### config.mk
export PLATFORM = ihp-sg13g2
export DESIGN_NAME = ard_write_bridge
export DESIGN_NICKNAME = d
export VERILOG_FILES = /design/src/rtl/ard_write_bridge.sv
export SDC_FILE = /design/constraint.sdc
export NUM_CORES = 1
export LEC_CHECK = 0
export ABC_AREA = 0
export BUFFER_PORTS_ARGS = -buffer_cell sg13g2_buf_2
export CAP_MARGIN = 5
export CORE_UTILIZATION = 55
export DETAILED_ROUTE_END_ITERATION = 8
export GPL_TIMING_DRIVEN = 0
export PLACE_DENSITY = 0.8
export SLEW_MARGIN = 15
export SYNTH_ARGS = -nofsm -noshare
export SYNTH_HDL_FRONTEND = slang
export SYNTH_SLANG_ARGS = --single-unit
### constraint.sdc
create_clock -name clk -period 1.9 [get_ports clk]
set_input_delay 0.475 -clock clk [delete_from_list [all_inputs] [get_ports clk]]
set_output_delay 0.475 -clock clk [all_outputs]
set_load 0.02 [all_outputs]
### src/rtl/ard_write_bridge.sv
// rtl/ard_write_bridge.sv - Arduino byte-frame receiver driving the DRAM Arduino write port
// Define ARDW_CHECKSUM_EN to require a trailing XOR checksum byte per frame.
module ard_write_bridge #(
  parameter int ADDR_W      = 20,
  parameter int DATA_W      = 16,
  parameter int ADDR_BYTES  = 3,
  parameter int TIMEOUT_CYC = 1000000
) (
  input  logic              clk,
  input  logic              rst,
  input  logic [7:0]        ard_data,
  input  logic              ard_strobe,
  output logic              ard_ack,
  output logic [ADDR_W-1:0] mem_addr,
  output logic [DATA_W-1:0] mem_wdata,
  output logic              mem_we,
  output logic              busy,
  output logic              err,
  output logic [7:0]        frame_cnt
);
  localparam int AW_FULL = 8 * ADDR_BYTES;
  localparam int CW      = (ADDR_BYTES > 2) ? $clog2(ADDR_BYTES) : 1;
  localparam int TW      = $clog2(TIMEOUT_CYC);

  localparam logic [2:0] IDLE  = 3'd0;
  localparam logic [2:0] ADDR  = 3'd1;
  localparam logic [2:0] DATA  = 3'd2;
  localparam logic [2:0] WRITE = 3'd3;
`ifdef ARDW_CHECKSUM_EN
  localparam logic [2:0] CHK   = 3'd4;
`endif

  logic [2:0]         state;
  logic               strobe_meta;
  logic               strobe_sync;
  logic               strobe_hist;
  logic [CW-1:0]      cnt;
  logic [TW-1:0]      tcnt;
  logic [AW_FULL-1:0] addr_asm;
  logic [7:0]         data_lo;
`ifdef ARDW_CHECKSUM_EN
  logic [7:0]         data_hi;
  logic [7:0]         csum;
`endif

  logic       capture;
  logic       in_frame;
  logic       timeout_hit;
  logic       commit;
  logic [7:0] commit_hi;

  assign capture  = strobe_sync & ~strobe_hist;
  assign busy     = (state != IDLE);
`ifdef ARDW_CHECKSUM_EN
  assign in_frame = (state == ADDR) || (state == DATA) || (state == CHK);
`else
  assign in_frame = (state == ADDR) || (state == DATA);
`endif
  // A capture on the expiry cycle still counts; the frame survives.
  assign timeout_hit = in_frame && !capture && (tcnt == TW'(TIMEOUT_CYC - 1));

  always_comb begin
    commit    = 1'b0;
    commit_hi = ard_data;
    if (capture) begin
`ifdef ARDW_CHECKSUM_EN
      if ((state == CHK) && (ard_data == csum)) begin
        commit    = 1'b1;
        commit_hi = data_hi;
      end
`else
      if ((state == DATA) && (cnt != '0)) begin
        commit = 1'b1;
      end
`endif
    end
  end

  generate
    if (AW_FULL > ADDR_W) begin : g_addr_pad
      logic unused_addr_hi;
      assign unused_addr_hi = ^addr_asm[AW_FULL-1:ADDR_W];
    end
  endgenerate

  always_ff @(posedge clk or negedge rst) begin
    if (!rst) begin
      state       <= IDLE;
      strobe_meta <= 1'b0;
      strobe_sync <= 1'b0;
      strobe_hist <= 1'b0;
      ard_ack     <= 1'b0;
      cnt         <= '0;
      tcnt        <= '0;
      addr_asm    <= '0;
      data_lo     <= '0;
`ifdef ARDW_CHECKSUM_EN
      data_hi     <= '0;
      csum        <= '0;
`endif
      mem_addr    <= '0;
      mem_wdata   <= '0;
      mem_we      <= 1'b0;
      err         <= 1'b0;
      frame_cnt   <= '0;
    end else begin
      strobe_meta <= ard_strobe;
      strobe_sync <= strobe_meta;
      strobe_hist <= strobe_sync;
      ard_ack     <= strobe_hist;
      mem_we      <= 1'b0;

      if (!in_frame || capture) tcnt <= '0;
      else                      tcnt <= tcnt + TW'(1);

      if (capture && ((state == IDLE) || (state == ADDR))) begin
        for (int i = 0; i < ADDR_BYTES; i++) begin
          if (cnt == CW'(i)) addr_asm[i*8 +: 8] <= ard_data;
        end
      end

      if (commit) begin
        mem_we    <= 1'b1;
        mem_addr  <= addr_asm[ADDR_W-1:0];
        mem_wdata <= DATA_W'({commit_hi, data_lo});
        frame_cnt <= frame_cnt + 8'd1;
      end

      case (state)
        IDLE: begin
          if (capture) begin
            err <= 1'b0;
`ifdef ARDW_CHECKSUM_EN
            csum <= ard_data;
`endif
            if (ADDR_BYTES == 1) begin
              state <= DATA;
              cnt   <= '0;
            end else begin
              state <= ADDR;
              cnt   <= CW'(1);
            end
          end
        end
        ADDR: begin
          if (timeout_hit) begin
            err   <= 1'b1;
            state <= IDLE;
            cnt   <= '0;
          end else if (capture) begin
`ifdef ARDW_CHECKSUM_EN
            csum <= csum ^ ard_data;
`endif
            if (cnt == CW'(ADDR_BYTES - 1)) begin
              state <= DATA;
              cnt   <= '0;
            end else begin
              cnt <= cnt + CW'(1);
            end
          end
        end
        DATA: begin
          if (timeout_hit) begin
            err   <= 1'b1;
            state <= IDLE;
            cnt   <= '0;
          end else if (capture) begin
`ifdef ARDW_CHECKSUM_EN
            csum <= csum ^ ard_data;
`endif
            if (cnt == '0) begin
              data_lo <= ard_data;
              cnt     <= CW'(1);
            end else begin
              cnt <= '0;
`ifdef ARDW_CHECKSUM_EN
              data_hi <= ard_data;
              state   <= CHK;
`else
              state   <= WRITE;
`endif
            end
          end
        end
`ifdef ARDW_CHECKSUM_EN
        CHK: begin
          if (timeout_hit) begin
            err   <= 1'b1;
            state <= IDLE;
          end else if (capture) begin
            if (commit) begin
              state <= WRITE;
            end else begin
              err   <= 1'b1;
              state <= IDLE;
            end
          end
        end
`endif
        WRITE:   state <= IDLE;
        default: state <= IDLE;
      endcase
    end
  end
endmodule
# Word level (Yosys, flattened, before mapping)
# Cells that the tools add are included.
totals:
  reg_bits: 103
  latchBits: 0
  ramBits: 0
  rom_bits: 0
  out_inout_bits: 48
  word_cells: 79
  mem_count: 0
op_classes:
  n_addsub: 3
  multipliers: 0
  n_div: 0
  order_cmp: 0
  eq_ne: 11
  n_shift: 0
  n_mux: 23
  bitwise_logic: 3
  reduce_logical: 23
op_table:
  columns: ["operator", "count"]
  rows:
  - ["$mux 3", 7]
  - ["$add 20x1->20 const B", 1]
  - ["$eq 20x20->1 const B", 1]
  - ["$mux 20", 1]
  - ["$mux 2", 6]
  - ["$ne 3x3->1 const B", 3]
  - ["$pmux 3 s3", 1]
  - ["$add 8x1->8 const B", 1]
  - ["$reduce_and 4->1", 2]
  - ["$mux 1", 6]
  - ["$pmux 2 s3", 1]
  - ["$reduce_and 2->1", 3]
  - ["$reduce_bool 3->1", 2]
  - ["$reduce_and 5->1", 1]
  - ["$logic_and 1x1->1", 4]
  - ["$reduce_bool 2->1", 2]
  - ["$eq 3x1->1 const B", 1]
  - ["$eq 3x2->1 const B", 1]
  - ["$logic_not 3->1", 1]
  - ["$logic_or 1x1->1", 3]
  - ["$ne 3x2->1 const B", 1]
  - ["$reduce_and 3->1", 1]
  - ["$add 2x1->2 const B", 1]
  - ["$eq 2x1->1 const B", 1]
  - ["other kinds (9)", 11]

# Depth between registers and ports, before layout
# Gate-level depths: netlist of the first run.
depth:
  word_depth: 7
  depth_mapped: 6

# Worst setup path before layout of the first run
# OpenSTA, ideal clock, no wires.
synth_path:
  path_kind: "reg-to-reg"
  start: "reg tcnt[0]"
  end: "reg tcnt[18]"
  t_arrival_ns: 0.927
  slack_ns: 0.847
  path_stages_with_launch: 7
  path_buffers: 2
  period_less_slack_ns: 1.053
  cell_sequence: "dfrbpq_1 > nand4_1 > buf_4 > or4_1 > buf_4 > or3_1 > a21oi_1"
synth_between:
  elab_chain_cells: 2
synth_lines:
  columns: ["item", "line", "text"]
  rows:
  - ["start: declaration", "38", "logic [TW-1:0] tcnt;"]
  - ["start signal: assignment", "114", "else tcnt <= tcnt + TW'(1);"]
  - ["$add 20x1->20", "114", null]
  - ["$mux 20", "113", "if (!in_frame || capture) tcnt <= '0;"]
# Every way passes these cells.
# A chain may end at the register's enable or synchronous reset.

# Final worst setup path of the first run
layout_path:
  start: "reg strobe_hist"
  end: "reg mem_wdata[9]"
layout_between:
  elab_chain_cells: 3
layout_lines:
  columns: ["item", "line", "text"]
  rows:
  - ["start: declaration", "36", "logic strobe_hist;"]
  - ["start signal: assignment", "109", "strobe_hist <= strobe_sync;"]
  - ["$not 1->1", "52", "assign capture = strobe_sync & ~strobe_hist;"]
  - ["$and 1x1->1", "52", null]
  - ["$mux 1", "65", "if (capture) begin"]
  - ["end signal: assignment", "125", "mem_wdata <= DATA_W'({commit_hi, data_lo});"]
  - ["end: declaration", "15", "output logic [DATA_W-1:0] mem_wdata,"]
# Every way passes these cells.

==> results.sh, run 1 <==
export IMPL_yosys_top_cells_count="dfrbpq_1, mux2_1, nor2_1"
export IMPL_cp_max_fo=8
export IMPL_grt_pass1_vias=2902
export IMPL_synth_seq_cells=102
export IMPL_synth_comb_area_leader="multiplexers"
export IMPL_synth_mux_area_frac=0.148
export IMPL_grt_overflow=0
export IMPL_drtIter0Drc=117
export IMPL_hold_viol=0
export IMPL_whs_ns=0.212
export IMPL_hold_buffers=0
export IMPL_placed_cell_area_um2=8590
export IMPL_synth_fp_nets=335
export IMPL_outcome="complete, but fails checks"
export IMPL_end_kind="flop"
export IMPL_slowest_delay_ns=0.22
export IMPL_area_growth_pct=15.1
export IMPL_worstSetupPathType="flop to flop"
export IMPL_yosysMostFrequentCell="dfrbpq_1"
export IMPL_htreeDepth=4
export IMPL_start_util=0.563
export IMPL_coreArea_um2=13900
export IMPL_synthXorXnorAreaFrac=0.0388
export IMPL_dieArea_um2=23900
export IMPL_cts_setup_buffers=0
export IMPL_io_buffers=58
export IMPL_p_leak_uw=0.373
export IMPL_cts_tree="done"
export IMPL_n_tap_cell=0
export IMPL_worst_slew_pin_slew_ns=0.611
export IMPL_syn_area_um2=7850
export IMPL_antenna_found_initial=0
export IMPL_cts_resized=0
export IMPL_yosys_area_top_type="dfrbpq_1"
export IMPL_power_density_nw_per_um2=620
export IMPL_yosys_area_top_type_share=0.636
export IMPL_crit_family="buffers and inverters"
export IMPL_fin_worst_skew_ns=0.00631
export IMPL_wl_per_cell_um=28.3
export IMPL_drt_antenna_violating_nets=0
export IMPL_synthDistinctLibCells=33
export IMPL_grt_use_total=0.0739
export IMPL_grt_max_degree=17
export IMPL_numCtsBuffers=17
export IMPL_ys_seq_area_frac=0.636
export IMPL_finalWorstSetupSlack_ns=0.200
export IMPL_yosys_area_share_simple=0.116
export IMPL_fmax_mhz=588
export IMPL_finalSetupTns_ns=0
export IMPL_grt_first_pass_wirelength_mm=19.7
export IMPL_vias_per_cell=6.46
export IMPL_die_width_um=155
export IMPL_rows=31
export IMPL_clk_pin_slew_ns=0.04
export IMPL_worstPathCellList="nand2b_2 -> buf_8 -> buf_1 -> nor3_2 -> buf_4 -> buf_2 -> buf_8 -> buf_1 -> mux2_1"
export IMPL_crit_path_top_delay_cell="buf_1"
export IMPL_maxCapViolations=0
export IMPL_clock_latency_ns=0.34
export IMPL_routed_wl_mm=12.4
export IMPL_nFillCells=612
export IMPL_critical_path_required_ns=2.12
export IMPL_vias=2828
export IMPL_ys_flop_type="dfrbpq_1"
export IMPL_root_buffer="buf_4"
export IMPL_nets=441
export IMPL_wl_metal2_mm=6.47
export IMPL_boundaryPins=59
export IMPL_place_detailed_hpwl_mm=9.24
export IMPL_cts_sinks=102
export IMPL_violations="max-fanout violations"
export IMPL_maxSlewHeadroom=0.756
export IMPL_diodes=0
export IMPL_synth_area_per_cell_um2=24.2
export IMPL_period_minus_slack_ns=1.70
export IMPL_finalSetupViolCount=0
export IMPL_post_route_period_util=0.895
export IMPL_clockBufferDepth=2
export IMPL_hp_class="flop to flop"
export IMPL_synth_cells=324
export IMPL_place_gp_congestion=0.467
export IMPL_rsz0062_at_grt="no"
export IMPL_synthTopCellsByArea="dfrbpq_1, mux2_1, xnor2_1"
export IMPL_drcViolationCount=0
export IMPL_crit_arrival_ns=1.92
export IMPL_dr_pass1_iters=4
export IMPL_cp_start_kind="flop"
export IMPL_drv_fanout=1
export IMPL_maxSlewViolCount=0
export IMPL_vdd_ir_drop_max_mv=8.45
export IMPL_pre_cts_ws_ns=0.0761
export IMPL_final_area_um2=9040
export IMPL_drive_gt1_frac=0.221
export IMPL_path_buf_inv=6
export IMPL_die_h_um=155
export IMPL_routed_top_layer="Metal4"
export IMPL_dr_wl_metal4_um=241
export IMPL_synth_compound_area_share=0.0303
export IMPL_yosys_warnings=1
export IMPL_wl_metal3_mm=5.71
flip-flops by register name, indices dropped and copies added, names as in the netlist:
| signal | flops |
|---|---|
| err | 1 |
| strobe_sync | 1 |
| mem_addr | 20 |
| ard_ack | 1 |
| strobe_hist | 1 |
| frame_cnt | 8 |
| strobe_meta | 1 |
| state | 2 |
| addr_asm | 20 |
| tcnt | 20 |
| data_lo | 8 |
| cnt | 2 |
| mem_wdata | 16 |
| mem_we | 1 |
per-layer routing:
metal | vias to the layer above | track usage
Metal2 | 1328 | 0.185
Metal4 | 0 | 0
Metal1 | 1444 | -
Metal5 | - | 0
Metal3 | 56 | 0.118
report_power, final:
| group | switching (uW) | internal, uW | total [uW] |
|---|---|---|---|
| clock | 509 | 651 | 1160 |
| sequential | 154 | 3490 | 3640 |
| combinational | 397 | 406 | 803 |
| total | 1060 | 4550 | 5610 |
stage by stage:
| step | cells | utilization | power (uW) |
|---|---|---|---|
| 6_report | 438 | 0.648 | 5610 |
| 4_1_cts | 438 | 0.648 | 5650 |
| 2_1_floorplan | 324 | - | 4170 |
| 3_3_place_gp | 382 | 0.601 | 4420 |
| 5_1_grt | 438 | 0.648 | 5820 |
| 3_5_place_dp | 411 | 0.616 | 4480 |
path summary, 6_finish.rpt:
path,from,end,slack [ns],depth (start not counted)
worst max-delay path,strobe_hist,mem_wdata[9],0.20,9
worst min-delay path,strobe_meta,strobe_sync,0.21,0
worst max register to register,strobe_hist,mem_wdata[9],0.20,9
worst min register to register,strobe_meta,strobe_sync,0.21,0
max in group asynchronous,rst,addr_asm[14],0.70,5
min in group asynchronous,rst,tcnt[14],0.61,3
layout make-up:
| cell class | instances | area (um^2) | share of cell area |
|---|---|---|---|
| inverters | 7 | 38.1 | 0.00422 |
| multi-input cells | 200 | 2610 | 0.289 |
| repair buffers | 87 | 738 | 0.0817 |
| clock inverters | 10 | 54.4 | 0.00602 |
| plain buffers | 15 | 209 | 0.0231 |
| flip-flops and latches | 102 | 5000 | 0.553 |
| clock buffers | 17 | 392 | 0.0434 |
cells in the final DEF (no fill, tap or decap), drive strengths merged, types with 5 or more instances in the layout:
master / synthesis / routed
inv: 7 / 17
nor4: 5 / 5
buf: 15 / 119
mux2: 64 / 64
nand4: 7 / 7
nand3: 9 / 9
xnor2: 14 / 14
xor2: 7 / 7
nand2: 14 / 14
o21ai: 13 / 13
nor2: 19 / 19
a21oi: 9 / 9
or3: 8 / 8
nor3: 8 / 8
dfrbpq: 102 / 102
cell families (layout without fill, tap and decap cells):
logic type | after synthesis | in the layout
AO/OA/AOI/OAI | 25 | 25
XOR/XNOR | 21 | 21
buffers and inverters | 22 | 136
flip-flops | 102 | 102
multiplexers | 64 | 64
AND/OR/NAND/NOR | 90 | 90
worst register-to-register path: cells and delay by family (launching register included):
family,cells,stage delay (ns)
buffers and inverters,6,0.89
DFF,1,0.19
muxes,1,0.22
and+or+nand+nor,2,0.28
Power figures use the tool's default switching activity.
==> run 2: changes to the inputs <==
PLACE_DENSITY = 0.79   (was 0.8)
==> results.sh, run 2 (synthesis results as in run 1) <==
export IMPL_final_common_cell="dfrbpq_1"
export IMPL_multi_input_area_um2=2610
export IMPL_nets=440
export IMPL_diodes=0
export IMPL_maxSlewViolCount=0
export IMPL_cp_start_kind="flop"
export IMPL_drtIter0Drc=144
export IMPL_antenna_found_initial=0
export IMPL_final_area_um2=9030
export IMPL_placed_cell_area_um2=8580
export IMPL_die_h_um=155
export IMPL_hold_buffers=0
export IMPL_violations="max-fanout violations"
export IMPL_grt_overflow=0
export IMPL_finalSetupViolCount=0
export IMPL_crit_path_top_delay_cell="buf_1"
export IMPL_drv_fanout=1
export IMPL_coreArea_um2=13900
export IMPL_clockBufferDepth=2
export IMPL_path_buf_inv=6
export IMPL_nFillCells=631
export IMPL_io_buffers=58
export IMPL_cts_setup_buffers=0
export IMPL_pre_cts_ws_ns=0.0373
export IMPL_htreeDepth=4
export IMPL_dr_wl_metal4_um=108
export IMPL_rsz0062_at_grt="no"
export IMPL_rows=31
export IMPL_wl_metal2_mm=6.76
export IMPL_wl_per_cell_um=28.3
export IMPL_numCtsBuffers=17
export IMPL_grt_first_pass_wirelength_mm=19.3
export IMPL_place_gp_congestion=0.463
export IMPL_drcViolationCount=0
export IMPL_slowest_delay_ns=0.25
export IMPL_worst_slew_pin_slew_ns=0.621
export IMPL_dr_pass1_iters=4
export IMPL_vias_per_cell=6.15
export IMPL_root_buffer="buf_4"
export IMPL_vdd_ir_drop_max_mv=8.03
export IMPL_totalPowerFinal_uw=5610
export IMPL_worstSetupPathType="flop to flop"
export IMPL_post_route_period_util=0.906
export IMPL_die_width_um=155
export IMPL_fin_worst_skew_ns=0.00591
export IMPL_fmax_mhz=581
export IMPL_drive_gt1_frac=0.222
export IMPL_power_density_nw_per_um2=621
export IMPL_clk_pin_slew_ns=0.04
export IMPL_routed_wl_mm=12.4
export IMPL_period_minus_slack_ns=1.72
export IMPL_worstPathCellList="nand2b_2 -> buf_8 -> buf_1 -> nor3_2 -> buf_4 -> buf_1 -> buf_8 -> buf_2 -> mux2_1"
export IMPL_end_kind="flop"
export IMPL_hp_class="flop to flop"
export IMPL_grt_pass1_vias=2925
export IMPL_grt_use_total=0.0719
export IMPL_boundaryPins=59
export IMPL_outcome="complete, but fails checks"
export IMPL_finalWorstSetupSlack_ns=0.178
export IMPL_cts_sinks=102
export IMPL_hold_viol=0
export IMPL_drt_antenna_violating_nets=0
export IMPL_start_util=0.563
export IMPL_cts_tree="done"
export IMPL_seqCellArea_um2=5000
export IMPL_p_leak_uw=0.369
export IMPL_critical_path_required_ns=2.12
export IMPL_cts_resized=0
export IMPL_maxSlewHeadroom=0.752
export IMPL_cp_max_fo=8
export IMPL_dieArea_um2=23900
export IMPL_vias=2688
export IMPL_maxCapViolations=0
export IMPL_grt_max_degree=17
export IMPL_crit_family="buffers and inverters"
export IMPL_final_cell_mix="dfrbpq_1, mux2_1, buf_2, buf_1"
export IMPL_largestRegisters="addr_asm (20), mem_addr (20), tcnt (20)"
export IMPL_crit_arrival_ns=1.94
export IMPL_n_tap_cell=0
export IMPL_area_growth_pct=15.0
export IMPL_wl_metal3_mm=5.52
export IMPL_clock_latency_ns=0.34
export IMPL_place_detailed_hpwl_mm=9.39
-- run 2: changes by cell type in the layout (fill, tap and decap cells not counted) --
cell | before | now
buf_1 | 30 | 29
-- run 2: cell type report --
type,count,area share
Sequential cell,102,0.553
Clock buffer,17,0.0434
Inverter,7,0.00422
Clock inverter,10,0.00603
Multi-Input combinational cell,200,0.289
Buffer,15,0.0231
Timing Repair Buffer,86,0.0810
-- run 2: path summary, 6_finish.rpt --
| path | cells past startpoint | startpoint | slack (ns) | end |
|---|---|---|---|---|
| setup / recovery | 9 | strobe_hist | 0.18 | mem_addr[1] |
| hold / removal | 0 | strobe_meta | 0.19 | strobe_sync |
| setup reg to reg | 9 | strobe_hist | 0.18 | mem_addr[1] |
| hold reg to reg | 0 | strobe_meta | 0.19 | strobe_sync |
| max in group asynchronous | 5 | rst | 0.71 | mem_addr[13] |
| min in group asynchronous | 3 | rst | 0.61 | mem_addr[9] |
-- run 2: metrics by stage --
step,std cells,hold slack [ns],utilization,TNS (ns)
after detailed placement,410,0.184,0.615,0
after global placement,382,0.185,0.601,-2.29
final,437,0.194,0.648,0
after CTS,437,0.194,0.647,0
after global routing,437,0.188,0.648,0
after floorplan,324,0.184,-,0
-- run 2: routing by layer --
layer,part of all wire,up-vias,global-route usage
Metal1,-,1445,-
Metal2,0.55,1219,0.183
Metal3,0.45,24,0.113
Metal4,0.0087,0,0
Metal5,0,-,0
-- run 2: power breakdown --
part	total [uW]	switching, uW	internal, uW
Clock	1160	513	651
Combinational	796	391	405
Sequential	3650	157	3490
Total	5610	1060	4550
==> run 3: changes to the inputs <==
ABC_AREA = 1   (was 0)
PLACE_DENSITY = 0.8   (was 0.79)
==> results.sh, run 3 <==
export IMPL_outcome="complete, but fails checks"
export IMPL_violations="max-fanout violations"
export IMPL_final_area_um2=8680
export IMPL_timing_rr_start="tcnt[0]"
export IMPL_htreeDepth=4
export IMPL_final_cells=488
export IMPL_slowest_delay_ns=0.21
export IMPL_vdd_ir_drop_max_mv=8.52
export IMPL_cts_sinks=102
export IMPL_placedCellCount=446
export IMPL_root_buffer="buf_4"
export IMPL_power_density_nw_per_um2=762
export IMPL_syn_area_um2=7380
export IMPL_final_common_cell="dfrbpq_1"
export IMPL_hold_buffers=0
export IMPL_clockBufferDepth=2
export IMPL_grt_max_degree=17
export IMPL_yosys_area_top_type="dfrbpq_1"
export IMPL_dieArea_um2=22800
export IMPL_r2r_slack_ns=0.09
export IMPL_maxSlewViolCount=0
export IMPL_clk_pin_slew_ns=0.04
export IMPL_synth_cells=359
export IMPL_fmax_mhz=552
export IMPL_ys_seq_area_frac=0.677
export IMPL_p_comb_frac=0.195
export IMPL_clock_latency_ns=0.34
export IMPL_drt_antenna_violating_nets=0
export IMPL_yosys_area_top_type_share=0.677
export IMPL_p_leak_uw=0.336
export IMPL_pre_cts_ws_ns=0.0583
export IMPL_grt_use_total=0.0777
export IMPL_intPower_uw=5110
export IMPL_drcViolationCount=0
export IMPL_maxCapViolations=0
export IMPL_pwr_share_clk=0.175
export IMPL_cts_resized=0
export IMPL_yosysMostFrequentCell="dfrbpq_1"
export IMPL_area_growth_pct=17.5
export IMPL_synth_fp_nets=370
export IMPL_n_tap_cell=0
export IMPL_synthTopCellsByArea="dfrbpq_1, mux2_1, nand2_1"
export IMPL_numCtsBuffers=17
export IMPL_synth_seq_cells=102
export IMPL_crit_arrival_ns=2.03
export IMPL_largestRegisters="addr_asm (20), mem_addr (20), tcnt (20)"
export IMPL_hp_class="flop to flop"
export IMPL_cpMostUsedCell="nor3_2"
export IMPL_critical_path_required_ns=2.12
export IMPL_start_util=0.565
export IMPL_cp_start_kind="flop"
export IMPL_worstPathCellList="nand2_2 -> nor3_2 -> nand4_1 -> nor3_2 -> nand3_1 -> nor3_2 -> nand3_1 -> nor3_2 -> buf_1 -> o21ai_1 -> nor2b_1"
export IMPL_synthDistinctLibCells=22
export IMPL_post_route_period_util=0.954
export IMPL_fin_worst_skew_ns=0.00403
export IMPL_end_kind="flop"
export IMPL_worst_slew_pin_slew_ns=0.277
export IMPL_place_gp_congestion=0.462
export IMPL_pwr_share_seq=0.630
export IMPL_boundaryPins=59
export IMPL_diodes=0
export IMPL_die_h_um=151
export IMPL_grt_first_pass_wirelength_mm=19.7
export IMPL_cp_startpoint="tcnt[0]"
export IMPL_drive_gt1_frac=0.172
export IMPL_drtIter0Drc=216
export IMPL_rows=30
export IMPL_wl_per_cell_um=25.3
export IMPL_rr_worst_depth=11
export IMPL_period_minus_slack_ns=1.81
export IMPL_io_buffers=58
export IMPL_cp_max_fo=4
export IMPL_nets=491
export IMPL_maxSlewHeadroom=0.889
export IMPL_crit_path_top_delay_cell="dfrbpq_1"
export IMPL_synth_area_per_cell_um2=20.6
export IMPL_routed_wl_mm=12.3
export IMPL_antenna_found_initial=0
export IMPL_placed_cell_area_um2=8120
export IMPL_totalPowerFinal_uw=6610
export IMPL_worstSetupPathType="flop to flop"
export IMPL_final_cell_mix="dfrbpq_1, buf_2, nand2_1, buf_1, inv_1"
export IMPL_finalSetupViolCount=0
export IMPL_die_width_um=151
export IMPL_drv_fanout=1
export IMPL_ys_flop_type="dfrbpq_1"
export IMPL_worstReg2RegEnd="tcnt[18]"
export IMPL_vias=2894
export IMPL_place_detailed_hpwl_mm=9.38
export IMPL_dr_wl_metal4_um=364
export IMPL_dr_pass1_iters=4
export IMPL_finalWorstSetupSlack_ns=0.0883
export IMPL_switching_share=0.227
export IMPL_hold_start="strobe_meta"
export IMPL_nFillCells=585
export IMPL_wl_metal3_mm=5.53
export IMPL_p_switching_uw=1500
export IMPL_hold_path_end="strobe_sync"
export IMPL_wl_metal2_mm=6.43
export IMPL_yosys_warnings=1
export IMPL_vias_per_cell=5.93
export IMPL_cts_tree="done"
export IMPL_yosys_top_cells_count="dfrbpq_1, nand2_1, o21ai_1"
export IMPL_coreArea_um2=13100
export IMPL_grt_overflow=0
export IMPL_grt_pass1_vias=3035
export IMPL_hold_depth=0
export IMPL_hold_viol=0
==> run 3: cell type report <==
| class | instances | area, um^2 | area share |
|---|---|---|---|
| repair buffers | 102 | 846 | 0.0974 |
| plain buffers | 9 | 65.3 | 0.00753 |
| inverters | 34 | 185 | 0.0213 |
| multi-input cells | 214 | 2140 | 0.246 |
| clock inverters | 10 | 54.4 | 0.00627 |
| flip-flops and latches | 102 | 5000 | 0.576 |
| clock buffers | 17 | 392 | 0.0452 |
==> run 3: how the worst max path moves through the flow <==
| stage | end | slack [ns] | cells past startpoint |
|---|---|---|---|
| finish | tcnt[18] | 0.09 | 11 |
| detailed placement | tcnt[19] | 0.06 | 11 |
| floorplan | tcnt[19] | 0.35 | 11 |
| global placement | mem_wdata[1] | -0.02 | 1 |
| CTS | tcnt[19] | 0.04 | 11 |
| global route | tcnt[19] | -0.03 | 11 |
==> run 3: per-stage QoR <==
step	utilization	setup TNS (ns)	hold slack [ns]
floorplan	-	0	0.184
global placement	0.606	-0.753	0.186
detailed placement	0.622	0	0.186
CTS	0.656	0	0.196
global route	0.664	-0.0493	0.192
finish	0.664	0	0.195
==> run 3: power groups by stage <==
stage	combinational (uW)	clock [uW]	sequential (uW)
after detailed placement	1300	0	4210
after floorplan	578	0	4350
final	1290	1160	4170
after CTS	1310	1180	4180
after global routing	1430	1260	4240
after global placement	1230	0	4180
==> run 3: repair_timing <==
item                                    4_1_cts  5_1_grt
endpoints found under the setup margin        0        3
endpoints found under the hold margin         0        0
setup buffers                                 0       15
==> run 3: logic make-up after synthesis <==
family,Yosys count,share of synthesized area
xor+xnor,7,0.0138
simple gates,128,0.143
flops,102,0.677
compound gates,51,0.0634
mux,28,0.0688
buf+inv,43,0.0339
==> run 3: critical path: cells and delay by family, from the launching register on <==
| kind | cells | cell delay [ns] |
|---|---|---|
| buf+inv | 1 | 0.11 |
| flops | 1 | 0.21 |
| compound gates | 1 | 0.06 |
| simple gates | 9 | 1.31 |
==> run 3: layer usage <==
metal | share of wire | global-route usage
Metal2 | 0.52 | 0.193
Metal4 | 0.030 | 0.00447
Metal5 | 0 | 0
Metal3 | 0.45 | 0.122
